--- src/rtl/sprite_pkg.sv ---
// Shared types and constants for the player-sprite renderer.
package sprite_pkg;

  typedef enum logic [1:0] {GROUND, RISE, FALL, LAND} jump_state_e;

  // Sprite ROM word layout.
  typedef struct packed {
    logic [3:0] blue;
    logic [3:0] green;
    logic [3:0] red;
  } rgb_t;

  localparam logic [11:0]   TRANSPARENT_KEY = 12'hC0F;
  localparam logic [3:0]    COLOUR_BG       = 4'hF;
  localparam int unsigned   JUMP_POSES      = 5;

endpackage

--- src/rtl/sprite_jump_physics.sv ---
// Frame-tick driven jump state machine: pending latch, height/velocity/speed
// integration, landing counter and jump pose index.
module sprite_jump_physics
  import sprite_pkg::*;
#(
  parameter int unsigned ROW_W       = 11,
  parameter int unsigned JUMP_V0     = 22,
  parameter int unsigned GRAVITY     = 1,
  parameter int unsigned LAND_FRAMES = 3,
  parameter int unsigned MAX_H       = 562
) (
  input  logic             clock,
  input  logic             reset_n,
  input  logic             tick,
  input  logic             key_rise,
  output jump_state_e      state,
  output logic [ROW_W-1:0] height,
  output logic             airborne,
  output logic [2:0]       jump_idx_c
);

  localparam int unsigned      LC_W    = (LAND_FRAMES > 1) ? $clog2(LAND_FRAMES) : 1;
  localparam logic [ROW_W-1:0] GRAV    = ROW_W'(GRAVITY);
  localparam logic [ROW_W-1:0] HALF_V0 = ROW_W'(JUMP_V0 / 2);

  jump_state_e      state_d;
  logic [ROW_W-1:0] height_d;
  logic [ROW_W-1:0] vel, vel_d;
  logic [ROW_W-1:0] speed, speed_d;
  logic [ROW_W-1:0] fall_speed;
  logic [ROW_W:0]   rise_sum;
  logic [LC_W-1:0]  land_cnt, land_cnt_d;
  logic             pending, pending_d;

  assign rise_sum   = {1'b0, height} + {1'b0, vel};
  assign fall_speed = speed + GRAV;

  always_ff @(posedge clock or negedge reset_n) begin
    if (!reset_n) begin
      state    <= GROUND;
      height   <= '0;
      vel      <= '0;
      speed    <= '0;
      land_cnt <= '0;
      pending  <= 1'b0;
      airborne <= 1'b0;
    end else begin
      state    <= state_d;
      height   <= height_d;
      vel      <= vel_d;
      speed    <= speed_d;
      land_cnt <= land_cnt_d;
      pending  <= pending_d;
      airborne <= (state_d == RISE) || (state_d == FALL);
    end
  end

  // Comparisons are taken before any subtraction so nothing underflows.
  always_comb begin
    state_d    = state;
    height_d   = height;
    vel_d      = vel;
    speed_d    = speed;
    land_cnt_d = land_cnt;
    pending_d  = pending;
    if (key_rise && (state == GROUND)) pending_d = 1'b1;
    if (tick) begin
      pending_d = 1'b0;
      case (state)
        GROUND: begin
          if (pending || key_rise) begin
            vel_d   = ROW_W'(JUMP_V0);
            state_d = RISE;
          end
        end
        RISE: begin
          height_d = (rise_sum > (ROW_W+1)'(MAX_H)) ? ROW_W'(MAX_H) : rise_sum[ROW_W-1:0];
          if ((vel <= GRAV) || (rise_sum > (ROW_W+1)'(MAX_H))) begin
            state_d = FALL;
            vel_d   = '0;
            speed_d = '0;
          end else begin
            vel_d = vel - GRAV;
          end
        end
        FALL: begin
          speed_d = fall_speed;
          if (fall_speed >= height) begin
            height_d   = '0;
            state_d    = LAND;
            land_cnt_d = '0;
          end else begin
            height_d = height - fall_speed;
          end
        end
        default: begin
          if (land_cnt == LC_W'(LAND_FRAMES - 1)) begin
            state_d    = GROUND;
            land_cnt_d = '0;
          end else begin
            land_cnt_d = land_cnt + LC_W'(1);
          end
        end
      endcase
    end
  end

  always_comb begin
    jump_idx_c = 3'd4;
    case (state)
      RISE:    jump_idx_c = (vel > HALF_V0) ? 3'd0 : 3'd1;
      FALL:    jump_idx_c = (speed < HALF_V0) ? 3'd2 : 3'd3;
      default: jump_idx_c = 3'd4;
    endcase
  end

endmodule

--- src/rtl/sprite_animator.sv ---
// Player-sprite renderer: run animation, jump physics, sprite ROM addressing
// and a two-stage pixel pipeline feeding the layer mixer.
module sprite_animator
  import sprite_pkg::*;
#(
  parameter int unsigned COL_W       = 12,
  parameter int unsigned ROW_W       = 11,
  parameter int unsigned SPR_W       = 32,
  parameter int unsigned SPR_H       = 32,
  parameter int unsigned SCALE_SHIFT = 2,
  parameter int unsigned ORIGIN_X    = 220,
  parameter int unsigned GROUND_Y    = 690,
  parameter int unsigned RUN_FRAMES  = 6,
  parameter int unsigned ANIM_TICKS  = 10_000_000,
  parameter int unsigned JUMP_V0     = 22,
  parameter int unsigned GRAVITY     = 1,
  parameter int unsigned LAND_FRAMES = 3,
  parameter int unsigned ROM_AW      = $clog2((RUN_FRAMES + JUMP_POSES) * SPR_W * SPR_H)
) (
  input  logic              clock,
  input  logic              reset_n,
  input  logic [COL_W-1:0]  display_col,
  input  logic [ROW_W-1:0]  display_row,
  input  logic              visible,
  input  logic              jump_key,
  input  logic              pause,
  output logic [ROM_AW-1:0] rom_addr,
  input  logic [11:0]       rom_data,
  output logic [3:0]        char_red,
  output logic [3:0]        char_green,
  output logic [3:0]        char_blue,
  output logic              char_visible,
  output logic              airborne,
  output logic [ROW_W-1:0]  char_top
);

  localparam int unsigned SPR_PW  = SPR_W << SCALE_SHIFT;
  localparam int unsigned SPR_PH  = SPR_H << SCALE_SHIFT;
  localparam int unsigned MAX_H   = GROUND_Y - SPR_PH;
  localparam int unsigned SX_W    = $clog2(SPR_W);
  localparam int unsigned SY_W    = $clog2(SPR_H);
  localparam int unsigned FRAME_W = ROM_AW - SX_W - SY_W;
  localparam int unsigned TICK_W  = (ANIM_TICKS > 1) ? $clog2(ANIM_TICKS) : 1;
  localparam int unsigned RF_W    = (RUN_FRAMES > 1) ? $clog2(RUN_FRAMES) : 1;

  logic               at_origin, at_origin_q, frame_tick, phys_tick, tick_q;
  logic               key_q, key_rise;
  jump_state_e        state;
  logic [ROW_W-1:0]   height;
  logic [2:0]         jump_idx_c;
  logic [TICK_W-1:0]  anim_cnt;
  logic [RF_W-1:0]    run_frame;
  logic [FRAME_W-1:0] frame_c;
  logic [COL_W-1:0]   col_off;
  logic [ROW_W-1:0]   row_off;
  logic [SX_W-1:0]    sx;
  logic [SY_W-1:0]    sy;
  logic               inbox, hit_q;
  rgb_t               px;

  assign at_origin  = (display_col == '0) && (display_row == '0);
  assign frame_tick = at_origin && !at_origin_q;
  assign phys_tick  = frame_tick && !pause;
  assign key_rise   = jump_key && !key_q;

  sprite_jump_physics #(
    .ROW_W       (ROW_W),
    .JUMP_V0     (JUMP_V0),
    .GRAVITY     (GRAVITY),
    .LAND_FRAMES (LAND_FRAMES),
    .MAX_H       (MAX_H)
  ) u_physics (
    .clock      (clock),
    .reset_n    (reset_n),
    .tick       (phys_tick),
    .key_rise   (key_rise),
    .state      (state),
    .height     (height),
    .airborne   (airborne),
    .jump_idx_c (jump_idx_c)
  );

  // Edge detectors, run animation and once-per-frame char_top update.
  always_ff @(posedge clock or negedge reset_n) begin
    if (!reset_n) begin
      at_origin_q <= 1'b0;
      key_q       <= 1'b0;
      tick_q      <= 1'b0;
      anim_cnt    <= '0;
      run_frame   <= '0;
      char_top    <= ROW_W'(MAX_H);
    end else begin
      at_origin_q <= at_origin;
      key_q       <= jump_key;
      tick_q      <= phys_tick;
      if (!pause) begin
        if (anim_cnt == TICK_W'(ANIM_TICKS - 1)) begin
          anim_cnt  <= '0;
          run_frame <= (run_frame == RF_W'(RUN_FRAMES - 1)) ? '0 : run_frame + RF_W'(1);
        end else begin
          anim_cnt <= anim_cnt + TICK_W'(1);
        end
      end
      if (tick_q) char_top <= ROW_W'(MAX_H) - height;
    end
  end

  assign col_off = display_col - COL_W'(ORIGIN_X);
  assign row_off = display_row - char_top;
  assign sx      = SX_W'(col_off >> SCALE_SHIFT);
  assign sy      = SY_W'(row_off >> SCALE_SHIFT);
  assign frame_c = (state == GROUND) ? FRAME_W'(run_frame)
                                     : FRAME_W'(RUN_FRAMES) + FRAME_W'(jump_idx_c);
  assign inbox   = (display_col >= COL_W'(ORIGIN_X))
                && ({1'b0, display_col} < (COL_W+1)'(ORIGIN_X + SPR_PW))
                && (display_row >= char_top)
                && ({1'b0, display_row} < ({1'b0, char_top} + (ROW_W+1)'(SPR_PH)));
  assign px      = rom_data;

  // Stage 1 issues the ROM address; stage 2 resolves colour and transparency.
  always_ff @(posedge clock or negedge reset_n) begin
    if (!reset_n) begin
      rom_addr     <= '0;
      hit_q        <= 1'b0;
      char_red     <= COLOUR_BG;
      char_green   <= COLOUR_BG;
      char_blue    <= COLOUR_BG;
      char_visible <= 1'b0;
    end else begin
      rom_addr <= {frame_c, sx, sy};
      hit_q    <= inbox && visible;
      if (hit_q && (rom_data != TRANSPARENT_KEY)) begin
        char_red     <= px.red;
        char_green   <= px.green;
        char_blue    <= px.blue;
        char_visible <= 1'b1;
      end else begin
        char_red     <= COLOUR_BG;
        char_green   <= COLOUR_BG;
        char_blue    <= COLOUR_BG;
        char_visible <= 1'b0;
      end
    end
  end

endmodule

--- config.mk ---
export PLATFORM = ihp-sg13g2
export DESIGN_NAME = sprite_animator
export DESIGN_NICKNAME = d
export VERILOG_FILES = /design/src/rtl/sprite_pkg.sv /design/src/rtl/sprite_jump_physics.sv /design/src/rtl/sprite_animator.sv
export SDC_FILE = /design/constraint.sdc
export NUM_CORES = 1
export LEC_CHECK = 0
export BUFFER_PORTS_ARGS = -buffer_cell sg13g2_buf_2
export CAP_MARGIN = 10
export CORE_MARGIN = 25
export CORE_UTILIZATION = 54
export DETAILED_ROUTE_END_ITERATION = 10
export PLACE_DENSITY = 0.81
export SLEW_MARGIN = 10
export SYNTH_ARGS = -nofsm -noshare
export SYNTH_HDL_FRONTEND = slang
export SYNTH_SLANG_ARGS = --single-unit
--- constraint.sdc ---
create_clock -name clock -period 2.7 [get_ports clock]
set_clock_uncertainty 0.2 [all_clocks]
set_input_delay 0.675 -clock clock [delete_from_list [all_inputs] [get_ports clock]]
set_output_delay 0.675 -clock clock [all_outputs]
set_load 0.02 [all_outputs]
==> impl_metrics.yaml, run 1 <==
timing:
  min_period_over_period: 0.922
  final.hold.worst_slack_ns: 0.0735
  final-hold-violation-count: 0
  max_slew_margin: 0.877
  max_slew.worst_pin.slew_ns: 0.309
  setup-violations-final: 0
  rsz0062_at_grt: "false"
  fmaxAchievable_mhz: 402
  finalCriticalPeriod_ns: 2.49
  drv_fanout: 1
  number_of_pins_with_negative_max_slew_slack_in_the_final_report: 0
global_route:
  grt_pass1_vias: 6311
  grt_util_all_layers: 0.0795
  overflow: 0
  number_of_antenna_violations_at_the_first_check_in_global_routing: 0
  grt_first_pass_wirelength_mm: 40.1
  maximum_number_of_pins_on_one_net_before_global_route_repair: 17
layout:
  finish.net_count: 1040
  stdcell_area_um2: 14100
  post_layout_nonfiller_instances: 1003
  area_delta_synth_final_pct: 10.1
  fillerInstances: 1208
  antenna_cells: 0
  drive_gt1_frac: 0.120
floorplanning:
  cell_row_count: 40
  fp.dieH_um: 204
  core_region_area_um2: 23200
  tap-cell-count: 0
  die_w_um: 204
  pin_count: 79
  design.die.area_um2: 41700
  start_util: 0.554
placed_design:
  hpwl_after_detailed_placement_mm: 19.2
  placedCellCount: 979
  finalWeightedCongestion: 0.563
  port_buffers: 78
  detailed_place.area_um2: 13400
clock_network:
  clk_buf_depth: 2
  clk_pin_slew_ns: 0.03
  cts_tree: "built"
  cts_num_sinks: 107
  h-tree-depth: 4
  cts_made_buffers: 17
  cts_hold_buf: 0
  cts_root_buf: "sg13g2_buf_8"
  clkLatencyLatePin_ns: 0.30
routing:
  metal2Wirelength_mm: 12.4
  detail_route.wl_per_cell_um: 24.7
  num_vias: 6535
  dr.first_iter.drc_count: 487
  drt_wl_total_mm: 24.8
  metal4_wirelength_from_detailed_routing_mm: 1.27
  top_signal_layer_used: "Metal5"
  route.detailed.vias_per_inst: 6.52
  postRouteAntennaNets: 0
  drc: 0
  drt_first_pass_iters: 5
  detailroute.wirelength.metal3_mm: 11.0
setup_path:
  worstSetupEndpointType: "register"
  worst_path_max_delay_cell: "sg13g2_dfrbpq_1"
  critPathTopFamily: "compound AO/OA/AOI/OAI gates"
  cp_data_required_time_ns: 2.67
  path_buf_inv: 2
  start_kind: "register"
  path_class: "reg -> reg"
  timing.critical_path.cells: "a22oi_1 > o21ai_1 > a221oi_1 > buf_2 > o21ai_1 > a221oi_1 > nor4_2 > xnor2_1 > or4_1 > a22oi_1 > buf_2 > nand4_1 > a21oi_1"
  cp_data_arrival_time_ns: 2.46
  worst_path_largest_cell_delay_ns: 0.25
  cp_max_fo: 8
pwr:
  sw_frac_of_total: 0.151
  power_density_nw_per_um2: 261
  cell_internal_power_dissipation_w: 0.00314
  vdd.ir_drop.worst_uv: 5110
  seq_power_share: 0.594
  share_comb_of_total_power: 0.042
  net-switching-power_w: 0.000559
  clock_power_share: 0.364
  power.leakage_nw: 648
logic_synthesis:
  netlist_instances: 884
  postSynthRegisterBits: 107
  synth.avg_cell_area_um2: 14.5
  post_synth_instance_area_um2: 12900
  synth.lib_cells_used.distinct: 38
  synth_net_count: 924
  synth.yosys.seq_area_share: 0.408
  yosys_warnings: 1
outcome:
  run_status: "finished, violations left"
  violated_checks: "fanout limit"
run:
  cap_violations: 0
hold_path:
  min-delay-path-class: "reg -> reg"
layer usage:
metal,track usage,vias to the layer above
Metal1,-,3305
Metal3,0.123,244
Metal2,0.201,2978
Metal4,0.00210,8
Metal5,0,-
cells in the final DEF (no fill, tap or decap), types with 23 or more instances in the layout:
| cell type | Yosys | layout |
|---|---|---|
| sg13g2_a22oi_1 | 23 | 23 |
| sg13g2_a21oi_1 | 59 | 59 |
| sg13g2_nand2_1 | 77 | 77 |
| sg13g2_nor2_1 | 92 | 92 |
| sg13g2_buf_1 | 35 | 83 |
| sg13g2_inv_1 | 53 | 58 |
| sg13g2_xnor2_1 | 46 | 46 |
| sg13g2_xor2_1 | 29 | 29 |
| sg13g2_buf_2 | 10 | 83 |
| sg13g2_nor2b_1 | 31 | 31 |
| sg13g2_nand2b_1 | 26 | 26 |
| sg13g2_o21ai_1 | 70 | 70 |
| sg13g2_nor3_1 | 30 | 30 |
| sg13g2_dfrbpq_1 | 107 | 107 |
| sg13g2_nand3_1 | 45 | 45 |
path summary, 6_finish.rpt:
check / startpoint / endpoint / slack, ns / cells past startpoint
setup / recovery: u_physics.vel[1] / u_physics.vel[5] / 0.21 / 13
hold / removal: anim_cnt[0] / anim_cnt[0] / 0.07 / 1
max in group asynchronous: reset_n / anim_cnt[16] / 1.23 / 4
hold reg to reg: anim_cnt[0] / anim_cnt[0] / 0.07 / 1
min in group asynchronous: reset_n / run_frame[0] / 0.54 / 2
setup reg to reg: u_physics.vel[1] / u_physics.vel[5] / 0.21 / 13
synthesized netlist by cell type (all sizes together):
cell    count  area share
and3        3      0.0030
a22oi      23       0.019
nor3       30       0.021
nand3      45       0.032
and2       18       0.013
or3         2      0.0021
a21o       10      0.0099
nor2b      32       0.023
nand3b      3      0.0030
a221oi     15       0.017
mux2       10       0.014
o21ai      70       0.049
and4        3      0.0034
or2        16       0.012
or4         4      0.0047
xnor2      46       0.052
xor2       29       0.033
dfrbpq    107        0.41
nand4      12       0.010
a21oi      63       0.046
nand2b     26       0.018
nand2      79       0.045
inv        56       0.024
nor2       93       0.053
buf        69       0.065
nor4       20       0.019
sequential cells by signal (all words and copies together), names as in the netlist, 2 cells and up:
signal / cells
rom_addr: 14
u_physics.height: 11
u_physics.vel: 10
char_top: 11
char_red: 4
u_physics.state: 2
u_physics.speed: 11
anim_cnt: 24
u_physics.land_cnt: 2
char_blue: 4
char_green: 4
run_frame: 3
power by group through the flow:
stage	combinational [W]	sequential, W	clock, W
6_report	0.000155	0.00220	0.00134
3_3_place_gp	0.000152	0.00221	0
3_5_place_dp	0.000156	0.00221	0
2_1_floorplan	0.0000689	0.00222	0
5_1_grt	0.000171	0.00220	0.00141
4_1_cts	0.000157	0.00220	0.00136
cell families (layout without fill, tap and decap cells):
family / after synthesis / in the layout / synth area share
AND/OR/NAND/NOR: 386 / 386 / 0.262
flip-flops: 107 / 107 / 0.408
XOR/XNOR: 75 / 75 / 0.0847
buffers and inverters: 125 / 244 / 0.0893
AO/OA/AOI/OAI: 181 / 181 / 0.142
multiplexers: 10 / 10 / 0.0141
stage by stage:
| stage | setup TNS (ns) | setup WS [ns] | total power [W] | util |
|---|---|---|---|---|
| final | 0 | 0.212 | 0.00370 | 0.609 |
| after global routing | 0 | 0.0268 | 0.00378 | 0.609 |
| after CTS | 0 | 0.104 | 0.00372 | 0.608 |
| after detailed placement | -0.00265 | -0.00265 | 0.00237 | 0.575 |
| after global placement | -0.0793 | -0.0496 | 0.00236 | 0.575 |
| after floorplan | 0 | 0.221 | 0.00229 | - |
layout make-up:
cell class	count	area [µm²]	area share
Multi-Input combinational cell	652	6460	0.457
Inverter	56	310	0.0219
Timing Repair Buffer	166	1360	0.0958
Sequential cell	107	5240	0.370
Clock inverter	5	27.2	0.00192
Clock buffer	17	749	0.0530
what timing repair did:
item	in CTS	in global routing
endpoints found under the setup margin	0	9
resized for setup	0	3
setup buffers	0	2
Power figures use the tool's default switching activity.
==> run 2: changes to the inputs <==
--- a/config.mk
+++ b/config.mk
@@ -5,7 +5,7 @@
 export SDC_FILE = /design/constraint.sdc
 export NUM_CORES = 1
 export LEC_CHECK = 0
-export BUFFER_PORTS_ARGS = -buffer_cell sg13g2_buf_2
+export BUFFER_PORTS_ARGS = -buffer_cell sg13g2_buf_1
 export CAP_MARGIN = 10
 export CORE_MARGIN = 25
 export CORE_UTILIZATION = 54
==> impl_metrics.yaml, run 2 (synthesis gave the netlist of run 1 again) <==
layout:
  final_cell_mix: "sg13g2_buf_1, sg13g2_dfrbpq_1, sg13g2_nor2_1, sg13g2_nand2_1, sg13g2_o21ai_1"
  fillerInstances: 1204
  area_delta_synth_final_pct: 9.15
  most_common_cell_after_layout_fill_and_taps_aside: "sg13g2_buf_1"
  max_flop_register: "anim_cnt"
  largest_register_ff_count: 24
  final_util: 0.604
  finish.net_count: 1043
  drive_gt1_frac: 0.0417
  reg.largest.list: "anim_cnt (24), rom_addr (14)"
  antenna_cells: 0
floorplanning:
  start_util: 0.554
  die_w_um: 204
  tap-cell-count: 0
  cell_row_count: 40
  core_region_area_um2: 23200
  pin_count: 79
  fp.dieH_um: 204
  design.die.area_um2: 41700
setup_path:
  worstReg2RegEnd: "u_physics.height[1]"
  worst-r2r-setup-slack_ns: 0.24
  reg2regPathDepth: 12
  cp_max_fo: 7
  worst_path_largest_cell_delay_ns: 0.25
  start_kind: "register"
  worst_path_max_delay_cell: "sg13g2_and3_1"
  cp_data_arrival_time_ns: 2.45
  path_class: "reg -> reg"
  timing.critical_path.cells: "buf_1 > inv_1 > a221oi_1 > or4_1 > a221oi_1 > o21ai_1 > a22oi_1 > o21ai_1 > and3_1 > buf_1 > nand3_1 > nand3b_1"
  worstSetupEndpointType: "register"
  regToRegStartpoint: "u_physics.height[2]"
  cp_data_required_time_ns: 2.69
pwr:
  share_comb_of_total_power: 0.040
  vdd.ir_drop.worst_uv: 4920
  clock_power_share: 0.366
  cell_internal_power_dissipation_w: 0.00313
  net-switching-power_w: 0.000564
  power.leakage_nw: 653
  totalPowerFinal_w: 0.00369
  seq_power_share: 0.594
  sw_frac_of_total: 0.153
  power_density_nw_per_um2: 263
routing:
  postRouteAntennaNets: 0
  detail_route.wl_per_cell_um: 24.6
  route.detailed.vias_per_inst: 6.48
  drt_wl_total_mm: 24.8
  drc: 0
  drt_first_pass_iters: 5
  dr.first_iter.drc_count: 532
  num_vias: 6521
run:
  cap_violations: 0
timing:
  final-hold-violation-count: 0
  number_of_pins_with_negative_max_slew_slack_in_the_final_report: 0
  min_period_over_period: 0.911
  fmaxAchievable_mhz: 407
  max_slew.worst_pin.slew_ns: 0.322
  setup-violations-final: 0
  rsz0062_at_grt: "false"
  finalCriticalPeriod_ns: 2.46
  max_slew_margin: 0.871
  drv_fanout: 1
  timing.setup.tns_ns: 0
global_route:
  maximum_number_of_pins_on_one_net_before_global_route_repair: 17
  grt_first_pass_wirelength_mm: 39.5
  number_of_antenna_violations_at_the_first_check_in_global_routing: 0
  overflow: 0
  grt_pass1_vias: 6193
  grt_util_all_layers: 0.0793
clock_network:
  clkLatencyLatePin_ns: 0.31
  h-tree-depth: 4
  clk_buf_depth: 2
  clk_pin_slew_ns: 0.03
  cts_tree: "built"
  cts_num_sinks: 107
  cts_root_buf: "sg13g2_buf_8"
  cts_made_buffers: 17
outcome:
  violated_checks: "fanout limit"
  run_status: "finished, violations left"
hold_path:
  holdCritStartpoint: "anim_cnt[0]"
  min_to: "anim_cnt[0]"
  hold_path_depth: 1
  min-delay-path-class: "reg -> reg"
placed_design:
  finalWeightedCongestion: 0.564
  hpwl_after_detailed_placement_mm: 19.4
  port_buffers: 78
run 2: critical path, delay by kind of cell (launching register included):
family | cells | cell delay, ns
buf+inv | 3 | 0.50
flops | 1 | 0.22
simple gates | 4 | 0.56
compound gates | 5 | 0.84
run 2: layout make-up:
type	instances	area [µm²]	area share
multi-input combinational	652	6460	0.461
timing repair buffer	169	1240	0.0882
sequential	107	5240	0.374
clock inverter	5	27.2	0.00194
clock buffer	17	749	0.0534
inverter	56	310	0.0221
run 2: worst max path at each step:
stage | startpoint | endpoint | slack, ns
after global routing | u_physics.height[2] | u_physics.height[9] | 0.04
final | u_physics.height[2] | u_physics.height[1] | 0.24
after global placement | display_col[11] | u_physics.height[4] | 0.11
after floorplan | pause | anim_cnt[23] | 0.22
after CTS | u_physics.vel[1] | u_physics.vel[3] | 0.12
after detailed placement | display_col[11] | u_physics.speed[6] | 0.04
run 2: power by group through the flow:
| stage | Clock [W] | Combinational, W | Sequential, W |
|---|---|---|---|
| global placement | 0 | 0.000142 | 0.00221 |
| floorplan | 0 | 0.0000689 | 0.00222 |
| finish | 0.00135 | 0.000148 | 0.00220 |
| global route | 0.00143 | 0.000163 | 0.00220 |
| CTS | 0.00137 | 0.000149 | 0.00220 |
| detailed placement | 0 | 0.000147 | 0.00221 |
run 2: repair_timing:
| item | 4_1_cts | 5_1_grt |
|---|---|---|
| endpoints found under the setup margin | 0 | 9 |
| setup buffers | 0 | 4 |
| hold buffers | 0 | 0 |
| resized for setup | 0 | 0 |
run 2: through the flow:
step	cells	hold WS [ns]	setup WS (ns)	cell area [µm²]
3_5_place_dp	980	0.0657	0.0361	13200
3_3_place_gp	980	0.0617	0.107	13200
5_1_grt	1006	0.0925	0.0357	14000
2_1_floorplan	884	0.0193	0.221	12900
4_1_cts	1002	0.0773	0.124	14000
6_report	1006	0.0754	0.241	14000
run 2: metal layers:
metal | routed length [µm] | up-vias | GRT usage
Metal3 | 11100 | 209 | 0.123
Metal1 | - | 3302 | -
Metal2 | 12600 | 3008 | 0.201
Metal5 | 4 | - | 0
Metal4 | 1070 | 2 | 0.00232
==> run 3: changes to the inputs <==
==> constraint.sdc (replaced) <==
create_clock -name clock -period 2.7 [get_ports clock]
set_clock_uncertainty 0.2 [all_clocks]
set_input_delay 0.54 -clock clock [delete_from_list [all_inputs] [get_ports clock]]
set_output_delay 0.54 -clock clock [all_outputs]
set_load 0.02 [all_outputs]
==> impl_metrics.yaml, run 3 (synthesis gave the netlist of run 1 again) <==
outcome:
  run_status: "finished, violations left"
  violated_checks: "fanout limit"
timing:
  min_period_over_period: 0.913
  rsz0062_at_grt: "false"
  timing.setup.tns_ns: 0
  final-hold-violation-count: 0
  finalCriticalPeriod_ns: 2.46
  fmaxAchievable_mhz: 406
  layout_setup_ws_ns: 0.235
  max_slew.worst_pin.slew_ns: 0.369
  number_of_pins_with_negative_max_slew_slack_in_the_final_report: 0
  max_slew_margin: 0.853
  drv_fanout: 1
  setup-violations-final: 0
layout:
  multiInputGateArea_um2: 6460
  most_common_cell_after_layout_fill_and_taps_aside: "sg13g2_buf_1"
  post_layout_nonfiller_instances: 1001
  regArea_um2: 5240
  area_delta_synth_final_pct: 8.91
  reg.largest.list: "anim_cnt (24), rom_addr (14)"
  final_util: 0.603
  final_cell_mix: "sg13g2_buf_1, sg13g2_dfrbpq_1, sg13g2_nor2_1, sg13g2_nand2_1, sg13g2_o21ai_1"
  finish.net_count: 1038
  antenna_cells: 0
  drive_gt1_frac: 0.0430
  max_flop_register: "anim_cnt"
  fillerInstances: 1237
  largest_register_ff_count: 24
placed_design:
  detailedPlace.worstSlack_ns: 0.0559
  port_buffers: 78
  finalWeightedCongestion: 0.566
  placedCellCount: 976
  hpwl_after_detailed_placement_mm: 19.0
routing:
  drc: 0
  drt_wl_total_mm: 24.3
  drt_first_pass_iters: 5
  num_vias: 6296
  dr.first_iter.drc_count: 448
  detail_route.wl_per_cell_um: 24.2
  route.detailed.vias_per_inst: 6.29
  postRouteAntennaNets: 0
clock_network:
  cts_made_buffers: 17
  clkLatencyLatePin_ns: 0.30
  h-tree-depth: 4
  cts_num_sinks: 107
  clk_pin_slew_ns: 0.03
  cts_root_buf: "sg13g2_buf_8"
  cts_tree: "built"
  clk_buf_depth: 2
setup_path:
  worstSetupEndpointType: "register"
  cp_data_arrival_time_ns: 2.42
  cp_data_required_time_ns: 2.66
  cp_max_fo: 8
  start_kind: "register"
  path_class: "reg -> reg"
global_route:
  gr_peak_layer: "Metal2"
  maximum_number_of_pins_on_one_net_before_global_route_repair: 17
  grt_util_metal3: 0.125
  grt_util_all_layers: 0.0773
  number_of_antenna_violations_at_the_first_check_in_global_routing: 0
  grt_pass1_vias: 6175
  overflow: 0
  use_metal4: 0.00263
  grt_first_pass_wirelength_mm: 38.8
  metal2_usage: 0.189
floorplanning:
  tap-cell-count: 0
  fp.dieH_um: 204
  cell_row_count: 40
  pin_count: 79
  design.die.area_um2: 41700
  core_region_area_um2: 23200
  die_w_um: 204
  start_util: 0.554
pwr:
  vdd.ir_drop.worst_uv: 5660
  power.leakage_nw: 646
  power_density_nw_per_um2: 263
run:
  cap_violations: 0
hold_path:
  min-delay-path-class: "reg -> reg"
run 3: metrics by stage:
stage	hold slack [ns]	instance area (µm²)	power (W)
2_1_floorplan	0.0193	12900	0.00229
3_5_place_dp	0.0654	13200	0.00236
6_report	0.0694	14000	0.00368
4_1_cts	0.0747	14000	0.00370
3_3_place_gp	0.0612	13200	0.00235
5_1_grt	0.0932	14000	0.00378
run 3: per-layer routing:
layer / vias up / wire [µm]
Metal5: - / 22
Metal4: 4 / 1070
Metal3: 187 / 11000
Metal2: 2802 / 12100
Metal1: 3303 / -
run 3: where the power goes:
group	switching [W]	internal, W
Combinational	0.0000809	0.0000633
Sequential	0.0000243	0.00217
Clock	0.000452	0.000892
Total	0.000558	0.00313
run 3: layout make-up:
class	count	area share
sequential	107	0.374
clock inverter	5	0.00194
inverter	56	0.0222
timing repair buffer	164	0.0862
clock buffer	17	0.0535
multi-input combinational	652	0.462
run 3: worst paths after layout:
kind	from	slack, ns	cells past startpoint	to
setup / recovery	u_physics.height[1]	0.24	13	u_physics.height[0]
hold / removal	anim_cnt[0]	0.07	1	anim_cnt[0]
setup reg to reg	u_physics.height[1]	0.24	13	u_physics.height[0]
hold reg to reg	anim_cnt[0]	0.07	1	anim_cnt[0]
max in group asynchronous	reset_n	1.26	4	u_physics.height[2]
min in group asynchronous	reset_n	0.39	1	u_physics.vel[8]
run 3: worst max-delay path, cell delays in order, from the launching register on:
cell             delay (ns)
sg13g2_dfrbpq_1        0.20
sg13g2_buf_1           0.15
sg13g2_buf_2           0.15
sg13g2_nor2b_1         0.11
sg13g2_o21ai_1         0.13
sg13g2_o21ai_1         0.17
sg13g2_a221oi_1        0.15
sg13g2_o21ai_1         0.20
sg13g2_a22oi_1         0.15
sg13g2_o21ai_1         0.16
sg13g2_and3_2          0.25
sg13g2_nor2b_1         0.13
sg13g2_a21oi_1         0.08
sg13g2_a22oi_1         0.10
run 3: repair_timing:
| action | in CTS | in global routing |
|---|---|---|
| gates resized for setup | 0 | 3 |
| hold buffers | 0 | 0 |
| endpoints found under the setup margin | 0 | 15 |
| setup buffers | 0 | 3 |
